The PDK used here is IHP SG13G2 with a modified .lib file: the timing, capacitance and power values were changed, while the .lef, .gds and wire RC files are unchanged. All results below are for the modified .lib, and differ from what the original PDK gives.

===== src/rtl/adder_rr_scheduler.sv =====
//------------------------------------------------------------------------------
// Module  : adder_rr_scheduler
// Brief   : Round-robin sharing of one WIDTH-bit adder across NREQ requesters,
//           result held in a single-entry output register. Optional macro
//           ADDER_RR_SAT_EN saturates out_sum on carry-out.
// Revision: 1.0 - initial release
//------------------------------------------------------------------------------
`default_nettype none

module adder_rr_scheduler #(
  parameter int NREQ  = 4,
  parameter int WIDTH = 8,
  localparam int IDW  = (NREQ > 1) ? $clog2(NREQ) : 1
) (
  input  logic                  clk,
  input  logic                  rst,
  input  logic [NREQ-1:0]       req_valid,
  input  logic [NREQ*WIDTH-1:0] req_a,
  input  logic [NREQ*WIDTH-1:0] req_b,
  output logic [NREQ-1:0]       req_ready,
  output logic                  out_valid,
  input  logic                  out_ready,
  output logic [WIDTH-1:0]      out_sum,
  output logic                  out_carry,
  output logic [IDW-1:0]        out_id,
  output logic                  busy
);

  localparam logic [IDW-1:0] c_LAST = IDW'(NREQ - 1);

  typedef enum logic {
    EMPTY = 1'b0,
    FULL  = 1'b1
  } state_t;

  state_t r_state, w_state_nxt;

  logic [IDW-1:0]   r_ptr;
  logic [WIDTH-1:0] r_sum;
  logic             r_carry;
  logic [IDW-1:0]   r_id;

  logic             w_slot_free;
  logic             w_found;
  logic             w_grant_any;
  logic [IDW-1:0]   w_gid;
  logic [NREQ-1:0]  w_grant;
  logic [WIDTH-1:0] w_sel_a;
  logic [WIDTH-1:0] w_sel_b;
  logic [WIDTH:0]   w_sum_full;
  logic [WIDTH-1:0] w_sum_final;

  assign w_slot_free = (r_state == EMPTY) || out_ready;

  // Scan from the pointer, wrapping modulo NREQ; first asserted request wins.
  always_comb begin
    w_found = 1'b0;
    w_gid   = '0;
    for (int k = 0; k < NREQ; k++) begin
      int idx;
      idx = int'(r_ptr) + k;
      if (idx >= NREQ) idx = idx - NREQ;
      if (!w_found && req_valid[idx]) begin
        w_found = 1'b1;
        w_gid   = IDW'(idx);
      end
    end
  end

  assign w_grant_any = w_found && w_slot_free && !rst;

  always_comb begin
    w_grant = '0;
    if (w_grant_any) w_grant[w_gid] = 1'b1;
  end

  assign w_sel_a    = req_a[w_gid*WIDTH +: WIDTH];
  assign w_sel_b    = req_b[w_gid*WIDTH +: WIDTH];
  assign w_sum_full = {1'b0, w_sel_a} + {1'b0, w_sel_b};

`ifdef ADDER_RR_SAT_EN
  assign w_sum_final = w_sum_full[WIDTH] ? {WIDTH{1'b1}} : w_sum_full[WIDTH-1:0];
`else
  assign w_sum_final = w_sum_full[WIDTH-1:0];
`endif

  always_ff @(posedge clk) begin
    if (rst) r_state <= EMPTY;
    else     r_state <= w_state_nxt;
  end

  always_comb begin
    w_state_nxt = r_state;
    case (r_state)
      EMPTY: if (w_grant_any) w_state_nxt = FULL;
      FULL: begin
        if (w_grant_any)    w_state_nxt = FULL;
        else if (out_ready) w_state_nxt = EMPTY;
      end
      default: w_state_nxt = EMPTY;
    endcase
  end

  always_ff @(posedge clk) begin
    if (rst) begin
      r_ptr   <= '0;
      r_sum   <= '0;
      r_carry <= 1'b0;
      r_id    <= '0;
    end else if (w_grant_any) begin
      r_ptr   <= (w_gid == c_LAST) ? '0 : w_gid + 1'b1;
      r_sum   <= w_sum_final;
      r_carry <= w_sum_full[WIDTH];
      r_id    <= w_gid;
    end
  end

  assign req_ready = w_grant;
  assign out_valid = (r_state == FULL);
  assign out_sum   = r_sum;
  assign out_carry = r_carry;
  assign out_id    = r_id;
  assign busy      = out_valid || (|req_valid);

endmodule

`default_nettype wire


===== config.mk =====
export PLATFORM = ihp-sg13g2
export DESIGN_NAME = adder_rr_scheduler
export DESIGN_NICKNAME = d
export VERILOG_FILES = /design/src/rtl/adder_rr_scheduler.sv
export SDC_FILE = /design/constraint.sdc
export NUM_CORES = 1
export LEC_CHECK = 0
export BUFFER_PORTS_ARGS = -buffer_cell sg13g2_buf_2
export CORE_MARGIN = 22
export CORE_UTILIZATION = 48
export CTS_CLUSTER_SIZE = 8
export DETAILED_ROUTE_END_ITERATION = 7
export LIB_FILES = /design/modified/sg13g2_stdcell_typ_1p20V_25C.lib
export PLACE_DENSITY = 0.83
export SKIP_CTS_REPAIR_TIMING = 1
export SYNTH_ARGS = -nofsm -noshare
export SYNTH_HDL_FRONTEND = slang
export SYNTH_SLANG_ARGS = --single-unit

===== constraint.sdc =====
create_clock -name clk -period 2.25 [get_ports clk]
set_input_delay 0 -clock clk [delete_from_list [all_inputs] [get_ports clk]]
set_output_delay 0 -clock clk [all_outputs]
set_load 0.02 [all_outputs]

===== ihp-sg13g2_excerpts/config.mk =====
# From ihp-sg13g2/config.mk (excerpt)
# The design's config.mk overrides what is set with ?=.
export DONT_USE_CELLS += \
sg13g2_lgcp_1 \
sg13g2_sighold \
sg13g2_slgcp_1 \
sg13g2_dfrbp_2
export MIN_ROUTING_LAYER    ?= Metal2
export MAX_ROUTING_LAYER    ?= Metal5

===== ihp-sg13g2_excerpts/tech.lef =====
# From ihp-sg13g2/lef/sg13g2_tech.lef (excerpt)
LAYER Metal2
  TYPE ROUTING ;
  DIRECTION VERTICAL ;
  PITCH 0.48 ;
  WIDTH 0.20 ;
END Metal2
LAYER Metal3
  TYPE ROUTING ;
  DIRECTION HORIZONTAL ;
  PITCH 0.42 ;
  WIDTH 0.20 ;
END Metal3
LAYER Metal4
  TYPE ROUTING ;
  DIRECTION VERTICAL ;
  PITCH 0.48 ;
  WIDTH 0.20 ;
END Metal4
LAYER Metal5
  TYPE ROUTING ;
  DIRECTION HORIZONTAL ;
  PITCH 0.42 ;
  WIDTH 0.20 ;
END Metal5
# From ihp-sg13g2/lef/sg13g2_stdcell.lef (excerpt)
SITE CoreSite
  CLASS CORE ;
  SIZE 0.48 BY 3.78 ;
END CoreSite

===== ihp-sg13g2_excerpts/setRC.tcl =====
# From ihp-sg13g2/setRC.tcl (excerpt)
# Resistance in kohm and capacitance in pF, per um of wire. Final timing uses extracted values instead.
set_layer_rc -layer Metal2 -resistance 2.53519E-03 -capacitance 1.69121E-04
set_layer_rc -layer Metal3 -resistance 1.54329E-03 -capacitance 1.82832E-04
set_layer_rc -layer Metal4 -resistance 6.31424E-04 -capacitance 1.66454E-04
set_layer_rc -layer Metal5 -resistance 6.84051E-04 -capacitance 8.57431E-05
set_wire_rc -signal -resistance 2.07259E-03 -capacitance 1.73072E-04
set_wire_rc -clock -resistance 2.48603E-03 -capacitance 1.44812E-04

===== ihp-sg13g2_excerpts/modified/cells.lib =====
/* modified .lib: these are not the original PDK's values */
/* Excerpt of the modified library that the flow read. It holds, for a selection of cell families,
   the type with the most total area after synthesis of run 1. It also covers part of the worst
   setup path after synthesis of run 1. Some of that path's arcs have their delay table, with only
   the index points near the path's slews and loads. Of an arc's conditions, only those that set its
   delay on the path are kept. The other tables are samples, cut to their first index points.
   Everything else is left out. */
/* /design/modified/sg13g2_stdcell_typ_1p20V_25C.lib (modified) */
library (sg13g2_stdcell_typ_1p20V_25C) {
  delay_model : table_lookup;
  capacitive_load_unit (1,pf);
  leakage_power_unit : "1pW";
  time_unit : "1ns";
  voltage_unit : "1V";
  nom_voltage : 1.2;
  power_lut_template (POWER_7x7ds1) {
    variable_1 : input_transition_time;
    variable_2 : total_output_net_capacitance;
  }
  lu_table_template (TIMING_DELAY_7x7ds1) {
    variable_1 : input_net_transition;
    variable_2 : total_output_net_capacitance;
  }
  power_lut_template (passive_POWER_7x1ds1) {
    variable_1 : input_transition_time;
  }
  cell (sg13g2_a21oi_1) {
    area : 9.072;
    cell_leakage_power : 174.005;
    pin (Y) {
      direction : "output";
      function : "!((A1*A2)+B1)";
    }
    pin (A1) {
      direction : "input";
      capacitance : 0.00226044;
    }
    pin (A2) {
      direction : "input";
      capacitance : 0.00228712;
    }
    pin (B1) {
      direction : "input";
      capacitance : 0.00215872;
    }
  }
  cell (sg13g2_a21oi_2) {
    area : 14.5152;
    pin (Y) {
      direction : "output";
      function : "!((A1*A2)+B1)";
      timing () {
        related_pin : "A1";
        timing_sense : negative_unate;
        timing_type : combinational;
        cell_fall (TIMING_DELAY_7x7ds1) {
          index_1 ("0.0186, 0.0966");
          index_2 ("0.001, 0.0468, 0.078");
          values ( \
            "0.052698, 0.195098, 0.288824", \
            "0.0930369, 0.256464, 0.350863" \
          );
        }
      }
    }
    pin (A1) {
      direction : "input";
      capacitance : 0.00435978;
    }
    pin (A2) {
      direction : "input";
      capacitance : 0.00456021;
    }
    pin (B1) {
      direction : "input";
      capacitance : 0.00423008;
    }
  }
  cell (sg13g2_and2_1) {
    area : 9.072;
    cell_leakage_power : 161.004;
    pin (X) {
      direction : "output";
      function : "(A*B)";
      timing () {
        related_pin : "A";
        timing_sense : positive_unate;
        timing_type : combinational;
        cell_rise (TIMING_DELAY_7x7ds1) {
          index_1 ("0.0186, 0.0966");
          index_2 ("0.001, 0.0234");
          values ( \
            "0.0881757, 0.179659", \
            "0.130988, 0.223766" \
          );
        }
      }
    }
    pin (A) {
      direction : "input";
      capacitance : 0.00211032;
    }
    pin (B) {
      direction : "input";
      capacitance : 0.00210498;
    }
  }
  cell (sg13g2_buf_16) {
    area : 45.36;
    pin (X) {
      direction : "output";
      function : "A";
      timing () {
        related_pin : "A";
        timing_sense : positive_unate;
        timing_type : combinational;
        cell_fall (TIMING_DELAY_7x7ds1) {
          index_1 ("0.0186, 0.0966, 0.174");
          index_2 ("0.001, 0.3744, 0.624");
          values ( \
            "0.102259, 0.209887, 0.267805", \
            "0.162254, 0.271979, 0.329754", \
            "0.202089, 0.315121, 0.373091" \
          );
        }
      }
    }
    pin (A) {
      direction : "input";
      capacitance : 0.0115939;
    }
  }
  cell (sg13g2_buf_8) {
    area : 23.5872;
    cell_leakage_power : 1073.67;
    pin (X) {
      direction : "output";
      function : "A";
    }
    pin (A) {
      direction : "input";
      capacitance : 0.00582473;
    }
  }
  cell (sg13g2_dfrbpq_1) {
    area : 48.9888;
    cell_leakage_power : 694.302;
    pin (Q) {
      direction : "output";
      function : "IQ";
      timing () {
        related_pin : "CLK";
        timing_sense : non_unate;
        timing_type : rising_edge;
        cell_rise (TIMING_DELAY_7x7ds1) {
          index_1 ("0.0186, 0.0966");
          index_2 ("0.001, 0.0234");
          values ( \
            "0.186011, 0.263652", \
            "0.230721, 0.309045" \
          );
        }
      }
    }
    pin (CLK) {
      direction : "input";
      capacitance : 0.00185569;
      internal_power () {
        rise_power (passive_POWER_7x1ds1) {
          index_1 ("0.0186, 0.0966");
          values ( \
            "0.00718042, 0.00692933" \
          );
        }
      }
    }
    pin (D) {
      direction : "input";
      capacitance : 0.000951145;
    }
    pin (RESET_B) {
      direction : "input";
      capacitance : 0.00340806;
    }
    ff (IQ,IQN) {
      clear : "RESET_B'";
      clocked_on : "CLK";
      next_state : "D";
    }
  }
  cell (sg13g2_inv_1) {
    area : 5.4432;
    cell_leakage_power : 65.5233;
    pin (Y) {
      direction : "output";
      function : "!(A)";
      timing () {
        related_pin : "A";
        timing_sense : negative_unate;
        timing_type : combinational;
        cell_rise (TIMING_DELAY_7x7ds1) {
          index_1 ("0.0186, 0.0966");
          index_2 ("0.001, 0.0234, 0.039");
          values ( \
            "0.0269398, 0.111215, 0.167859", \
            "0.0521818, 0.166866, 0.225768" \
          );
        }
      }
    }
    pin (A) {
      direction : "input";
      capacitance : 0.0025807;
    }
  }
  cell (sg13g2_mux4_1) {
    area : 38.1024;
    cell_leakage_power : 413.828;
    pin (X) {
      direction : "output";
      function : "(A0*(!S0*!S1))+(A1*(S0*!S1))+(A2*(!S0*S1))+(A3*(S0*S1))";
      timing () {
        related_pin : "S0";
        timing_sense : negative_unate;
        timing_type : combinational;
        when : "(A2 * !A3 * S1)";
        cell_rise (TIMING_DELAY_7x7ds1) {
          index_1 ("0.0186, 0.0966");
          index_2 ("0.001, 0.0234, 0.039");
          values ( \
            "0.205661, 0.29999, 0.352768", \
            "0.249304, 0.344014, 0.396493" \
          );
        }
      }
      internal_power () {
        related_pin : "S1";
        rise_power (POWER_7x7ds1) {
          index_1 ("0.0186, 0.0966, 0.174");
          index_2 ("0.001, 0.0234");
          values ( \
            "0.00855194, 0.00889602", \
            "0.00888935, 0.00930611", \
            "0.00920209, 0.00951731" \
          );
        }
      }
    }
    pin (A0) {
      direction : "input";
      capacitance : 0.00183638;
    }
    pin (A1) {
      direction : "input";
      capacitance : 0.00182143;
    }
    pin (A2) {
      direction : "input";
      capacitance : 0.00183549;
    }
    pin (A3) {
      direction : "input";
      capacitance : 0.00187625;
    }
    pin (S0) {
      direction : "input";
      capacitance : 0.00544419;
    }
    pin (S1) {
      direction : "input";
      capacitance : 0.00331191;
    }
  }
  cell (sg13g2_nand2_1) {
    area : 7.2576;
    cell_leakage_power : 121.056;
    pin (Y) {
      direction : "output";
      function : "!(A*B)";
    }
    pin (A) {
      direction : "input";
      capacitance : 0.00268391;
    }
    pin (B) {
      direction : "input";
      capacitance : 0.00276965;
    }
  }
  cell (sg13g2_nand3b_1) {
    area : 12.7008;
    pin (Y) {
      direction : "output";
      function : "!(!A_N*B*C)";
      timing () {
        related_pin : "C";
        timing_sense : negative_unate;
        timing_type : combinational;
        cell_fall (TIMING_DELAY_7x7ds1) {
          index_1 ("0.0186, 0.0966");
          index_2 ("0.001, 0.0234");
          values ( \
            "0.0662582, 0.215942", \
            "0.0937439, 0.249646" \
          );
        }
      }
    }
    pin (A_N) {
      direction : "input";
      capacitance : 0.00206698;
    }
    pin (B) {
      direction : "input";
      capacitance : 0.00276497;
    }
    pin (C) {
      direction : "input";
      capacitance : 0.00278055;
    }
  }
  cell (sg13g2_nor2_1) {
    area : 7.2576;
    cell_leakage_power : 79.6066;
    pin (Y) {
      direction : "output";
      function : "!(A+B)";
      timing () {
        related_pin : "A";
        timing_sense : negative_unate;
        timing_type : combinational;
        cell_rise (TIMING_DELAY_7x7ds1) {
          index_1 ("0.0186, 0.0966, 0.174");
          index_2 ("0.001, 0.0234, 0.039");
          values ( \
            "0.0440453, 0.181563, 0.275831", \
            "0.0688911, 0.214242, 0.308827", \
            "0.0823914, 0.242756, 0.338547" \
          );
        }
      }
    }
    pin (A) {
      direction : "input";
      capacitance : 0.00231092;
    }
    pin (B) {
      direction : "input";
      capacitance : 0.00221849;
    }
  }
  cell (sg13g2_o21ai_1) {
    area : 9.072;
    cell_leakage_power : 172.23;
    pin (Y) {
      direction : "output";
      function : "!((A1+A2)*B1)";
      timing () {
        related_pin : "A2";
        timing_sense : negative_unate;
        timing_type : combinational;
        cell_rise (TIMING_DELAY_7x7ds1) {
          index_1 ("0.0186, 0.0966");
          index_2 ("0.001, 0.0234");
          values ( \
            "0.0549748, 0.203382", \
            "0.0826236, 0.236872" \
          );
        }
      }
      internal_power () {
        related_pin : "B1";
        rise_power (POWER_7x7ds1) {
          index_1 ("0.0186, 0.0966, 0.174");
          index_2 ("0.001, 0.0234");
          values ( \
            "0.00150174, 0.00195714", \
            "0.00136574, 0.00174785", \
            "0.00149723, 0.00161957" \
          );
        }
      }
    }
    pin (A1) {
      direction : "input";
      capacitance : 0.00279839;
    }
    pin (A2) {
      direction : "input";
      capacitance : 0.0027727;
    }
    pin (B1) {
      direction : "input";
      capacitance : 0.00266399;
    }
  }
  cell (sg13g2_or2_1) {
    area : 9.072;
    cell_leakage_power : 178.087;
    pin (X) {
      direction : "output";
      function : "(A+B)";
      timing () {
        related_pin : "A";
        timing_sense : positive_unate;
        timing_type : combinational;
        cell_rise (TIMING_DELAY_7x7ds1) {
          index_1 ("0.0186, 0.0966, 0.174");
          index_2 ("0.001, 0.0234, 0.039");
          values ( \
            "0.0529847, 0.115001, 0.155828", \
            "0.0879186, 0.150426, 0.191303", \
            "0.110447, 0.173772, 0.21461" \
          );
        }
      }
    }
    pin (A) {
      direction : "input";
      capacitance : 0.00254281;
    }
    pin (B) {
      direction : "input";
      capacitance : 0.00236603;
    }
  }
  cell (sg13g2_tiehi) {
    area : 7.2576;
    cell_leakage_power : 63.8727;
    pin (L_HI) {
      direction : "output";
      function : "1";
    }
  }
  cell (sg13g2_xnor2_1) {
    area : 14.5152;
    cell_leakage_power : 251.249;
    pin (Y) {
      direction : "output";
      function : "!(A^B)";
      timing () {
        related_pin : "A";
        timing_sense : non_unate;
        timing_type : combinational;
        cell_rise (TIMING_DELAY_7x7ds1) {
          index_1 ("0.0186, 0.0966, 0.174");
          index_2 ("0.001, 0.0234, 0.039");
          values ( \
            "0.0467806, 0.160317, 0.237658", \
            "0.0704665, 0.187981, 0.265636", \
            "0.0851806, 0.211876, 0.290201" \
          );
        }
      }
    }
    pin (A) {
      direction : "input";
      capacitance : 0.0047223;
    }
    pin (B) {
      direction : "input";
      capacitance : 0.00427418;
    }
  }
}

# results with the modified .lib
The excerpt's cells in the synthesized netlist of run 1
{"cell": "dfrbpq_1", "count": 14, "area_um2": 685.8}
{"cell": "mux4_1", "count": 16, "area_um2": 609.6}
{"cell": "o21ai_1", "count": 16, "area_um2": 145.2}
{"cell": "xnor2_1", "count": 10, "area_um2": 145.2}
{"cell": "nand2_1", "count": 12, "area_um2": 87.1}
{"cell": "nor2_1", "count": 10, "area_um2": 72.6}
{"cell": "a21oi_1", "count": 7, "area_um2": 63.5}
{"cell": "buf_8", "count": 2, "area_um2": 47.2}
{"cell": "buf_16", "count": 1, "area_um2": 45.4}
{"cell": "inv_1", "count": 8, "area_um2": 43.5}
{"cell": "and2_1", "count": 2, "area_um2": 18.1}
{"cell": "or2_1", "count": 2, "area_um2": 18.1}
{"cell": "a21oi_2", "count": 1, "area_um2": 14.5}
{"cell": "nand3b_1", "count": 1, "area_um2": 12.7}
{"cell": "tiehi", "count": 1, "area_um2": 7.3}
{"cell": "types not in the excerpt (17)", "count": 52, "area_um2": 546.0}
{"cell": "all cells", "count": 155, "area_um2": 2561.8}

Slew, load and delay along the worst setup path after synthesis of run 1
OpenSTA, ideal clock, no wires.
{"block": "synth_launch", "path_kind": "flip-flop to flip-flop", "launch_clock_arrival_ns": 0.0000}
{"cell": "dfrbpq_1", "arc": "CLK -> Q", "edges": "rise -> rise", "in_slew_ns": 0.0000, "load_pF": 0.0120, "arc_delay_ns": 0.2132, "t_out_ns": 0.2132}
{"cell": "a21oi_2", "arc": "A1 -> Y", "edges": "rise -> fall", "in_slew_ns": 0.0705, "load_pF": 0.0026, "arc_delay_ns": 0.0850, "t_out_ns": 0.2983}
{"cell": "o21ai_1", "arc": "A2 -> Y", "edges": "fall -> rise", "in_slew_ns": 0.0545, "load_pF": 0.0024, "arc_delay_ns": 0.0769, "t_out_ns": 0.3752}
{"cell": "a22oi_1", "arc": "A2 -> Y", "edges": "rise -> fall", "in_slew_ns": 0.0616, "load_pF": 0.0057, "arc_delay_ns": 0.1254, "t_out_ns": 0.5006}
{"cell": "buf_8", "arc": "A -> X", "edges": "fall -> fall", "in_slew_ns": 0.0929, "load_pF": 0.0176, "arc_delay_ns": 0.1691, "t_out_ns": 0.6696}
{"cell": "buf_16", "arc": "A -> X", "edges": "fall -> fall", "in_slew_ns": 0.0401, "load_pF": 0.0395, "arc_delay_ns": 0.1299, "t_out_ns": 0.7996}
{"cell": "mux4_1", "arc": "S0 -> X", "edges": "fall -> rise", "in_slew_ns": 0.0390, "load_pF": 0.0098, "arc_delay_ns": 0.2543, "t_out_ns": 1.0538}
{"cell": "nand2_2", "arc": "B -> Y", "edges": "rise -> fall", "in_slew_ns": 0.0717, "load_pF": 0.0101, "arc_delay_ns": 0.0786, "t_out_ns": 1.1324}
{"cell": "o21ai_1", "arc": "A1 -> Y", "edges": "fall -> rise", "in_slew_ns": 0.0565, "load_pF": 0.0112, "arc_delay_ns": 0.1439, "t_out_ns": 1.2763}
{"cell": "a21o_1", "arc": "A1 -> X", "edges": "rise -> rise", "in_slew_ns": 0.1383, "load_pF": 0.0043, "arc_delay_ns": 0.2057, "t_out_ns": 1.4821}
{"cell": "a21o_2", "arc": "B1 -> X", "edges": "rise -> rise", "in_slew_ns": 0.0529, "load_pF": 0.0085, "arc_delay_ns": 0.1226, "t_out_ns": 1.6047}
{"cell": "nand3b_1", "arc": "C -> Y", "edges": "rise -> fall", "in_slew_ns": 0.0531, "load_pF": 0.0022, "arc_delay_ns": 0.0866, "t_out_ns": 1.6913}
{"cell": "a221oi_1", "arc": "B1 -> Y", "edges": "fall -> rise", "in_slew_ns": 0.0574, "load_pF": 0.0009, "arc_delay_ns": 0.1580, "t_out_ns": 1.8493}
{"block": "synth_capture", "arrival_time_ns": 1.8493, "required_ns": 2.0711, "slack_ns": 0.2218}

# results with the modified .lib
==> impl_summary.txt, run 1 <==
----------------------------------------------------
[Place]
  Detail Placement HPWL ... 6430 um
  Worst-case setup slack after placement ... -0.107 ns
  Gpl congestion ... 0.596
  IO Port Bufs ... 87
  Post-placement cell count ... about 260

[Pwr]
  Power density relative to cell area ... around 250 nW/um^2
  Standby leakage power ... around 150 nW
  Worst-case vdd ir drop ... 1.54 mV
  Tot Pwr ... slightly above 0.0009 W

[Worst setup path]
  Critical path startpoint category ... flip-flop
  Startpoint of the most critical setup path ... r_ptr[1]$_SDFFE_PP0P_
  Classification of the worst setup path ... flip-flop to flip-flop
  Endpoint class of the critical path ... flip-flop
  Worst Path Required ... between 2 and 2.5 ns
  CP arrival ... 2.44 ns
  Start of the worst register-to-register path ... r_ptr[1]$_SDFFE_PP0P_
  Largest fanout on the critical path ... 8

[Routing]
  Post-detailed-routing wire length ... 7620 um
  Antenna violation net count after detailed routing ... 0
  DRC violations left ... 0
  Vias per Instance ... 5.63
  DR vias ... 1531
  Number of iterations in the first detailed-routing pass ... 4
  Per-cell routed wire length ... 28.0 um
  Starting DRT DRC Count ... 90

[STA]
  Count of final hold-check violations ... 0
  Final setup violation count ... 2
  Clock period minus worst slack ... 2.29 ns
  Min setup slack post-route ... -0.0378 ns
  Unrepaired setup endpoints after global routing ... yes
  Final-report max-slew violation count ... 0
  Pin slew with the least headroom to its limit ... 0.364 ns
  Worst-case clock skew ... 0.00406 ns
  Ratio of final minimum period to clock period ... 1.02
  Worst max-slew margin expressed relative to the limit ... 0.855
  Setup_tns ... -0.0574 ns
  Number of max-fanout violations in the final report ... 0
  F_max ... approximately 440 MHz

[Synth]
  Top_reg_cell synth ... sg13g2_dfrbpq_1
  Most frequent cells after synthesis ... 16 x sg13g2_mux4_1, 16 x sg13g2_o21ai_1, 14 x sg13g2_dfrbpq_1
  Top area cells in the synthesized netlist ... sg13g2_dfrbpq_1 27%, sg13g2_mux4_1 24%, sg13g2_o21ai_1 5.7%
  Cell taking the most area after synthesis ... sg13g2_dfrbpq_1
  Post-synthesis instance total ... 155
  Post-synthesis register bit count ... 14
  Post-synth cell types ... 32
  Post-synthesis instance area ... 2560 um^2
  Post-Syn Area per Cell ... 16.5 um^2
  Count of warnings emitted by yosys ... 1
  Share of the synthesized area in the top cell type ... 0.268
  Share of the yosys chip area belonging to registers ... 0.268

[Clocking]
  Root buf cell ... sg13g2_buf_4
  Number of buffers created by CTS ... 3
  Maximum root-to-sink buffer count ... 2
  Number of levels the H-tree was split into ... 1
  Number of sinks handled by clock tree synthesis ... 14
  TritonCTS clock tree ... done
  Clock slew at the register clock pins of the worst setup and hold paths ... 0.08 ns
  Worst-Skew Late Latency ... 0.29 ns

[Die]
  Placeable core region ... 5240 um^2
  Standard-cell row count ... 19
  Die footprint ... ~14000 um^2
  Die height ... 117 um
  Boundary Pins ... 88
  Chip Width ... 117 um
  Initial cell density of the core ... 0.489
  Well-Tap Cells ... 0

[GRT]
  Leftover overflow at the end of global routing ... 0
  GRT Resource Usage Total ... 0.0723
  Maximum number of pins on one net before global-route repair ... 9
  Initial antenna violation count ... 0
  Via count of the first global-routing pass ... between 1500 and 2000
  First-pass GRT wire length ... about 11000 um

[Final layout]
  Post-Layout Cell Count ... 272
  Number of diodes added for antenna fixing ... 0
  Fraction of layout instances using a drive strength above 1 ... 0.397
  Area added between synthesis and finish ... 43.3%
  Nets@finish ... between 300 and 400

[Outcome]
  Violations in the final reports ... negative setup slack
  Run status ... finished, violations left

[Flow run]
  Max-cap violation count ... 0

[Worst hold path]
  Class of the tightest hold or removal check ... input port to flip-flop
  Hold Startpoint ... req_a[24]

----------------------------------------------------
[area by class of cell]
class / count / area [um^2]
multi-input cells: 124 / 1700
inverters: 8 / 45.4
tie cells: 14 / 102
clock buffers: 3 / 43.5
flip-flops and latches: 14 / 689
repair buffers: 109 / 1090
fillers: 281 / 1570
[critical path: stages (launching register included)]
cell	delay, ns
sg13g2_dfrbpq_2	0.26
sg13g2_a21oi_2	0.09
sg13g2_o21ai_1	0.06
sg13g2_a22oi_1	0.22
sg13g2_buf_8	0.25
sg13g2_mux4_1	0.33
sg13g2_a22oi_1	0.14
sg13g2_o21ai_1	0.11
sg13g2_buf_1	0.15
sg13g2_a221oi_1	0.26
sg13g2_o21ai_1	0.12
sg13g2_xnor2_1	0.10
sg13g2_o21ai_1	0.07
[path summary, 6_finish.rpt]
path | endpoint | slack [ns] | cells past startpoint
worst max register to register | out_sum[5]$_SDFFE_PP0P_ | -0.04 | 12
worst min-delay path | out_sum[0]$_SDFFE_PP0P_ | 0.14 | 4
worst max-delay path | out_sum[5]$_SDFFE_PP0P_ | -0.04 | 12
worst min register to register | out_sum[5]$_SDFFE_PP0P_ | 0.34 | 2
[per-stage QoR]
step	hold slack (ns)	instance area [um^2]	utilization
6_report	0.138	3670	0.700
3_5_place_dp	0.269	3430	0.655
4_1_cts	-0.0413	3480	0.663
5_1_grt	0.156	3670	0.700
2_1_floorplan	0.138	2660	-
3_3_place_gp	0.260	3430	0.655
[registers in the layout, indices dropped and copies added, names as in the netlist]
register	cells
out_carry	1
r_ptr	2
out_valid	1
out_sum	8
out_id	2
[placed cells by master, fill, tap and decap left out, types with 3 or more instances in the layout]
cell             instances
sg13g2_a21o_1            4
sg13g2_a21oi_1           6
sg13g2_a221oi_1          3
sg13g2_a22oi_1           3
sg13g2_buf_1            11
sg13g2_buf_2            89
sg13g2_buf_4             5
sg13g2_buf_8             4
sg13g2_dfrbpq_1         12
sg13g2_inv_1             7
sg13g2_mux4_1           16
sg13g2_nand2_1          12
sg13g2_nand2b_1          3
sg13g2_nand3_1           9
sg13g2_nor2_1           10
sg13g2_nor2b_1           6
sg13g2_nor3_1            6
sg13g2_o21ai_1          16
sg13g2_tiehi            14
sg13g2_xnor2_1          10
sg13g2_xor2_1            4
[logic make-up (layout without fill, tap and decap cells)]
group | count (synthesis) | after routing | share of synthesized area
muxes | 16 | 16 | 0.238
xor gates and xnor gates | 14 | 14 | 0.0793
and+or+nand+nor | 59 | 59 | 0.201
AOI/OAI and AO/OA | 35 | 35 | 0.142
buffers and inverters | 16 | 120 | 0.0687
DFF | 14 | 14 | 0.268
other | 1 | 14 | 0.00283
[metal layers]
layer | vias to the layer above | wire, um | global-route usage
Metal5 | - | 0 | 0
Metal4 | 0 | 32 | 0
Metal3 | 10 | 2940 | 0.101
Metal2 | 702 | 4650 | 0.201
Metal1 | 819 | - | -
[report_power, final]
group,internal [W],switching (W)
combinational,0.000283,0.000244
clock,0.0000436,0.0000481
sequential,0.000277,0.0000197
total,0.000604,0.000311
(Power assumes the default switching activity.)
==> inputs of run 2 (changes only) <==
--- a/config.mk
+++ b/config.mk
@@ -9,3 +9,3 @@
 export CORE_MARGIN = 22
-export CORE_UTILIZATION = 48
+export CORE_UTILIZATION = 51
 export CTS_CLUSTER_SIZE = 8
@@ -13,3 +13,3 @@
 export LIB_FILES = /design/modified/sg13g2_stdcell_typ_1p20V_25C.lib
-export PLACE_DENSITY = 0.83
+export PLACE_DENSITY = 0.87
 export SKIP_CTS_REPAIR_TIMING = 1
==> constraint.sdc (replaced) <==
create_clock -name clk -period 2.9 [get_ports clk]
set_input_delay 0 -clock clk [delete_from_list [all_inputs] [get_ports clk]]
set_output_delay 0 -clock clk [all_outputs]
set_load 0.05 [all_outputs]
# results with the modified .lib
==> run 2 against run 1 <==
The run now ends clean. Critical endpoint is now out_carry$_SDFFE_PP0P_. Hold slack gained 0.020 ns. Largest cell class unchanged. Fmax fell by 10%. Worst setup slack gained 0.39 ns.
==> impl_summary.txt, run 2 (synthesis results as in run 1) <==
----------------------------------------------------
[Outcome]
  Run status ... finished, final reports clean

[Place]
  Gpl congestion ... about 0.57
  IO Port Bufs ... 87
  Detail Placement HPWL ... 6310 um

[Flow run]
  Max-cap violation count ... 0

[STA]
  Count of final hold-check violations ... 0
  Worst-case clock skew ... approximately 0.016 ns
  Clock period minus worst slack ... between 2 and 3 ns
  Pin slew with the least headroom to its limit ... 0.538 ns
  Setup_tns ... 0 ns
  Unrepaired setup endpoints after global routing ... no
  F_max ... 393 MHz
  Number of max-fanout violations in the final report ... 0
  Final-report max-slew violation count ... 0
  Final setup violation count ... 0
  Worst max-slew margin expressed relative to the limit ... 0.786
  Ratio of final minimum period to clock period ... 0.877

[Worst hold path]
  Class of the tightest hold or removal check ... input port to flip-flop

[Routing]
  Post-detailed-routing wire length ... 7120 um
  DR vias ... 1499
  Number of iterations in the first detailed-routing pass ... 4
  Metal4 Routed Length ... 233 um
  Antenna violation net count after detailed routing ... 0
  Per-cell routed wire length ... roughly 27 um
  Starting DRT DRC Count ... 101
  Length of routed wiring on Metal2 ... 4440 um
  Vias per Instance ... roughly 5.7
  Metal3 routed wirelength ... 2450 um
  DRC violations left ... 0
  Top layer in use ... Metal4

[Die]
  Chip Width ... 115 um
  Placeable core region ... roughly 4800 um^2
  Die footprint ... 13200 um^2
  Die height ... 115 um
  Well-Tap Cells ... 0
  Boundary Pins ... 88
  Initial cell density of the core ... 0.534
  Standard-cell row count ... 18

[Worst setup path]
  Worst Path Required ... about 3.0 ns
  Critical path startpoint category ... flip-flop
  CP arrival ... about 2.7 ns
  Sequence of cells on the critical path ... inv_1 -> a21oi_1 -> a22oi_1 -> buf_1 -> mux4_1 -> nand2_2 -> o21ai_1 -> a21o_1 -> a21o_2 -> nand3b_1 -> a221oi_1
  Classification of the worst setup path ... flip-flop to flip-flop
  Endpoint class of the critical path ... flip-flop
  Largest fanout on the critical path ... 7
  Worst path slowest cell ... sg13g2_a22oi_1
  Longest individual stage delay on the worst path ... ~0.46 ns

[Final layout]
  Nets@finish ... between 300 and 400
  Reg area ... 686 um^2
  Area occupied by multi-input gates ... 1690 um^2
  Max FFs per register ... 8
  Number of diodes added for antenna fixing ... 0
  Area added between synthesis and finish ... 35.7%
  Number of fill cells ... 228
  Fraction of layout instances using a drive strength above 1 ... 0.356
  Commonest non-fill, non-tap cells in the layout ... 87 x sg13g2_buf_2, 16 x sg13g2_o21ai_1, 16 x sg13g2_mux4_1
  Most common library cell in the layout ignoring fill and taps ... sg13g2_buf_2

[Clocking]
  TritonCTS clock tree ... done
  Clock slew at the register clock pins of the worst setup and hold paths ... 0.08 ns
  Maximum root-to-sink buffer count ... 2
  Number of buffers created by CTS ... 3
  Worst-Skew Late Latency ... about 0.29 ns
  Root buf cell ... sg13g2_buf_4
  Number of levels the H-tree was split into ... 1
  Number of sinks handled by clock tree synthesis ... 14

[Pwr]
  Power density relative to cell area ... 211 nW/um^2
  Tot Pwr ... approximately 0.00073 W
  Worst-case vdd ir drop ... 1.97 mV
  Standby leakage power ... 129 nW

[GRT]
  Maximum number of pins on one net before global-route repair ... 9
  First-pass GRT wire length ... ~10000 um
  Leftover overflow at the end of global routing ... 0
  Via count of the first global-routing pass ... 1473
  Initial antenna violation count ... 0
  GRT Resource Usage Total ... 0.0737

----------------------------------------------------
-- run 2: changes by cell type in the layout (fill, tap and decap cells not counted) --
cell,before,now
sg13g2_dfrbpq_2,2,0
sg13g2_a21oi_2,2,1
sg13g2_a21oi_1,6,7
sg13g2_nor2b_2,1,0
sg13g2_inv_1,7,8
sg13g2_buf_8,4,0
sg13g2_buf_16,1,0
sg13g2_inv_2,1,0
sg13g2_buf_4,5,3
sg13g2_nor2b_1,6,7
sg13g2_buf_1,11,12
sg13g2_dfrbpq_1,12,14
sg13g2_buf_2,89,87
-- run 2: critical path: cells and delay by family, from the launching register on --
| family | cells | cell delay, ns |
|---|---|---|
| buffers and inverters | 2 | 0.41 |
| and+or+nand+nor | 2 | 0.20 |
| AOI/OAI and AO/OA | 6 | 1.33 |
| muxes | 1 | 0.19 |
| DFF | 1 | 0.25 |
-- run 2: path summary, 6_finish.rpt --
check / start / end / slack, ns / cells after the start
worst max-delay path: r_ptr[0]$_SDFFE_PP0P_ / out_carry$_SDFFE_PP0P_ / 0.36 / 11
worst min register to register: out_sum[2]$_SDFFE_PP0P_ / out_sum[2]$_SDFFE_PP0P_ / 0.33 / 2
worst max register to register: r_ptr[0]$_SDFFE_PP0P_ / out_carry$_SDFFE_PP0P_ / 0.36 / 11
worst min-delay path: out_ready / out_id[0]$_SDFFE_PP0P_ / 0.16 / 5
-- run 2: per-stage QoR --
step | util | hold slack [ns] | instance area (um^2) | std cells | worst slack (ns)
4_1_cts | 0.717 | -0.0611 | 3440 | 262 | 0.377
3_5_place_dp | 0.708 | 0.254 | 3400 | 259 | 0.413
6_report | 0.724 | 0.158 | 3480 | 264 | 0.356
3_3_place_gp | 0.708 | 0.247 | 3400 | 259 | 0.533
2_1_floorplan | - | 0.151 | 2660 | 168 | 0.872
5_1_grt | 0.724 | 0.164 | 3480 | 264 | 0.127
-- run 2: metal layers --
metal / GRT usage / up-vias
Metal5: 0 / -
Metal4: 0.00151 / 0
Metal3: 0.0949 / 47
Metal2: 0.215 / 652
Metal1: - / 800
-- run 2: power breakdown --
part            total, W  internal (W)  switching (W)
logic           0.000437      0.000196       0.000241
registers       0.000229      0.000215      0.0000142
clock network  0.0000664     0.0000338      0.0000326
-- run 2: area by class of cell --
cell class                      instances  area share
Clock buffer                            3      0.0125
Tie cell                               14      0.0292
Multi-Input combinational cell        124       0.487
Sequential cell                        14       0.197
Inverter                                8      0.0125
Timing Repair Buffer                  101       0.261
==> inputs of run 3 (changes only) <==
==> constraint.sdc (replaced) <==
create_clock -name clk -period 2.9 [get_ports clk]
set_input_delay 0.58 -clock clk [delete_from_list [all_inputs] [get_ports clk]]
set_output_delay 0.58 -clock clk [all_outputs]
set_load 0.05 [all_outputs]
# results with the modified .lib
==> run 3 against run 2 <==
Clock skew down 0.015 ns. Design area is 0.31% higher. Global-route usage barely moved. Register-to-register slack improved by 0.14 ns. Highest routed layer unchanged.
==> impl_summary.txt, run 3 (synthesis results as in run 1) <==
----------------------------------------------------
[Outcome]
  Run status ... finished, final reports clean

[Final layout]
  Most common library cell in the layout ignoring fill and taps ... sg13g2_buf_2
  Area added between synthesis and finish ... 36.1%
  Fraction of layout instances using a drive strength above 1 ... 0.367
  Commonest non-fill, non-tap cells in the layout ... 91 x sg13g2_buf_2, 16 x sg13g2_o21ai_1, 16 x sg13g2_mux4_1
  Nets@finish ... 340
  Number of fill cells ... 239
  Post-Layout Inst Area ... 3490 um^2
  Number of diodes added for antenna fixing ... 0
  Max FFs per register ... 8

[Worst setup path]
  Worst Path Required ... 2.32 ns
  Start of the worst register-to-register path ... r_ptr[1]$_SDFFE_PP0P_
  Startpoint of the most critical setup path ... req_valid[0]
  Sequence of cells on the critical path ... buf_2 -> nor2b_1 -> or2_1 -> a22oi_1 -> buf_2 -> buf_1 -> inv_1 -> nor3_1 -> buf_2
  Classification of the worst setup path ... input port to output pin
  Largest fanout on the critical path ... 6
  Critical path startpoint category ... input port
  Longest individual stage delay on the worst path ... 0.32 ns
  Endpoint class of the critical path ... output pin
  Number of buffers and inverters on the critical path ... 5
  Worst path slowest cell ... sg13g2_buf_2
  CP arrival ... between 2 and 2.5 ns
  CP most frequent cell ... sg13g2_buf_2
  Kind of cell adding the most delay to the critical path ... buffers and inverters

[Clocking]
  Number of buffers created by CTS ... 3
  Clock slew at the register clock pins of the worst setup and hold paths ... 0.07 ns
  Maximum root-to-sink buffer count ... 2
  Root buf cell ... sg13g2_buf_4
  TritonCTS clock tree ... done
  Number of sinks handled by clock tree synthesis ... 14
  Number of levels the H-tree was split into ... 1
  Worst-Skew Late Latency ... around 0.28 ns

[Worst hold path]
  Hold Startpoint ... out_sum[5]$_SDFFE_PP0P_
  Class of the tightest hold or removal check ... flip-flop to flip-flop

[STA]
  Pin slew with the least headroom to its limit ... 0.342 ns
  Final-report max-slew violation count ... 0
  F_max ... 366 MHz
  Unrepaired setup endpoints after global routing ... no
  Setup_tns ... 0 ns
  Number of max-fanout violations in the final report ... 0
  Worst-case clock skew ... 0.000390 ns
  Final setup violation count ... 0
  Ratio of final minimum period to clock period ... 0.941
  Count of final hold-check violations ... 0
  Clock period minus worst slack ... 2.73 ns
  Worst max-slew margin expressed relative to the limit ... 0.864

[Routing]
  Metal3 routed wirelength ... ~2500 um
  Metal4 Routed Length ... 81 um
  Number of iterations in the first detailed-routing pass ... 4
  Length of routed wiring on Metal2 ... 4500 um
  DRC violations left ... 0
  Post-detailed-routing wire length ... 7090 um
  DR vias ... 1474
  Per-cell routed wire length ... 26.5 um
  Vias per Instance ... 5.52
  Starting DRT DRC Count ... 57
  Antenna violation net count after detailed routing ... 0

[GRT]
  First-pass GRT wire length ... 10400 um
  GRT Resource Usage Total ... 0.0736
  Initial antenna violation count ... 0
  Via count of the first global-routing pass ... roughly 1500
  Leftover overflow at the end of global routing ... 0
  Maximum number of pins on one net before global-route repair ... 9

[Flow run]
  Max-cap violation count ... 0

[Pwr]
  Power density relative to cell area ... 210 nW/um^2
  Standby leakage power ... 127 nW
  Worst-case vdd ir drop ... 1.03 mV

[Die]
  Boundary Pins ... 88
  Well-Tap Cells ... 0
  Placeable core region ... 4800 um^2
  Standard-cell row count ... 18
  Die footprint ... 13200 um^2
  Chip Width ... 115 um
  Die height ... about 110 um
  Initial cell density of the core ... 0.534

[Place]
  Cell area after placement ... 3410 um^2
  Gpl congestion ... 0.581
  IO Port Bufs ... 87
  Detail Placement HPWL ... 6270 um

----------------------------------------------------
## run 3: cell count changes in the layout (fill, tap and decap cells not counted)
cell	before	now
sg13g2_buf_2	87	91
sg13g2_dlygate4sd3_1	2	0
sg13g2_buf_1	12	13
## run 3: through the flow
stage / util / hold WS, ns / power [W] / std cells / worst slack, ns
finish: 0.726 / 0.333 / 0.000733 / 267 / 0.170
global route: 0.726 / 0.361 / 0.000785 / 267 / 0.0549
CTS: 0.720 / 0.337 / 0.000733 / 263 / 0.124
detailed placement: 0.711 / 0.313 / 0.000668 / 260 / -0.0339
global placement: 0.711 / 0.306 / 0.000656 / 260 / 0.0891
floorplan: - / 0.314 / 0.000565 / 168 / 0.414
## run 3: cell type report
| type | count | area, um^2 | area share |
|---|---|---|---|
| Sequential cell | 14 | 686 | 0.197 |
| Inverter | 8 | 43.5 | 0.0125 |
| Clock buffer | 3 | 43.5 | 0.0125 |
| Tie cell | 14 | 102 | 0.0291 |
| Multi-Input combinational cell | 124 | 1690 | 0.485 |
| Timing Repair Buffer | 104 | 920 | 0.264 |
## run 3: report_power, final
group	internal, W	switching [W]
clock network	0.0000338	0.0000325
registers	0.000215	0.0000149
logic	0.000197	0.000240
## run 3: final timing paths
check / endpoint / slack, ns / depth (start not counted)
worst max-delay path: req_ready[3] / 0.17 / 9
worst min-delay path: out_sum[5]$_SDFFE_PP0P_ / 0.33 / 2
worst max register to register: out_sum[7]$_SDFFE_PP0P_ / 0.50 / 11
worst min register to register: out_sum[5]$_SDFFE_PP0P_ / 0.33 / 2
## run 3: layer usage
layer,vias up,part of all wire,global-route usage
Metal3,21,0.35,0.0980
Metal2,646,0.63,0.212
Metal5,-,0,0
Metal1,807,-,-
Metal4,0,0.011,0
## run 3: worst reg2reg max path: cells and delay by family (launching register included)
kind / cells / stage delay [ns]
compound gates: 6 / 0.96
mux: 1 / 0.37
buf+inv: 1 / 0.32
simple gates: 3 / 0.30
flops: 1 / 0.28
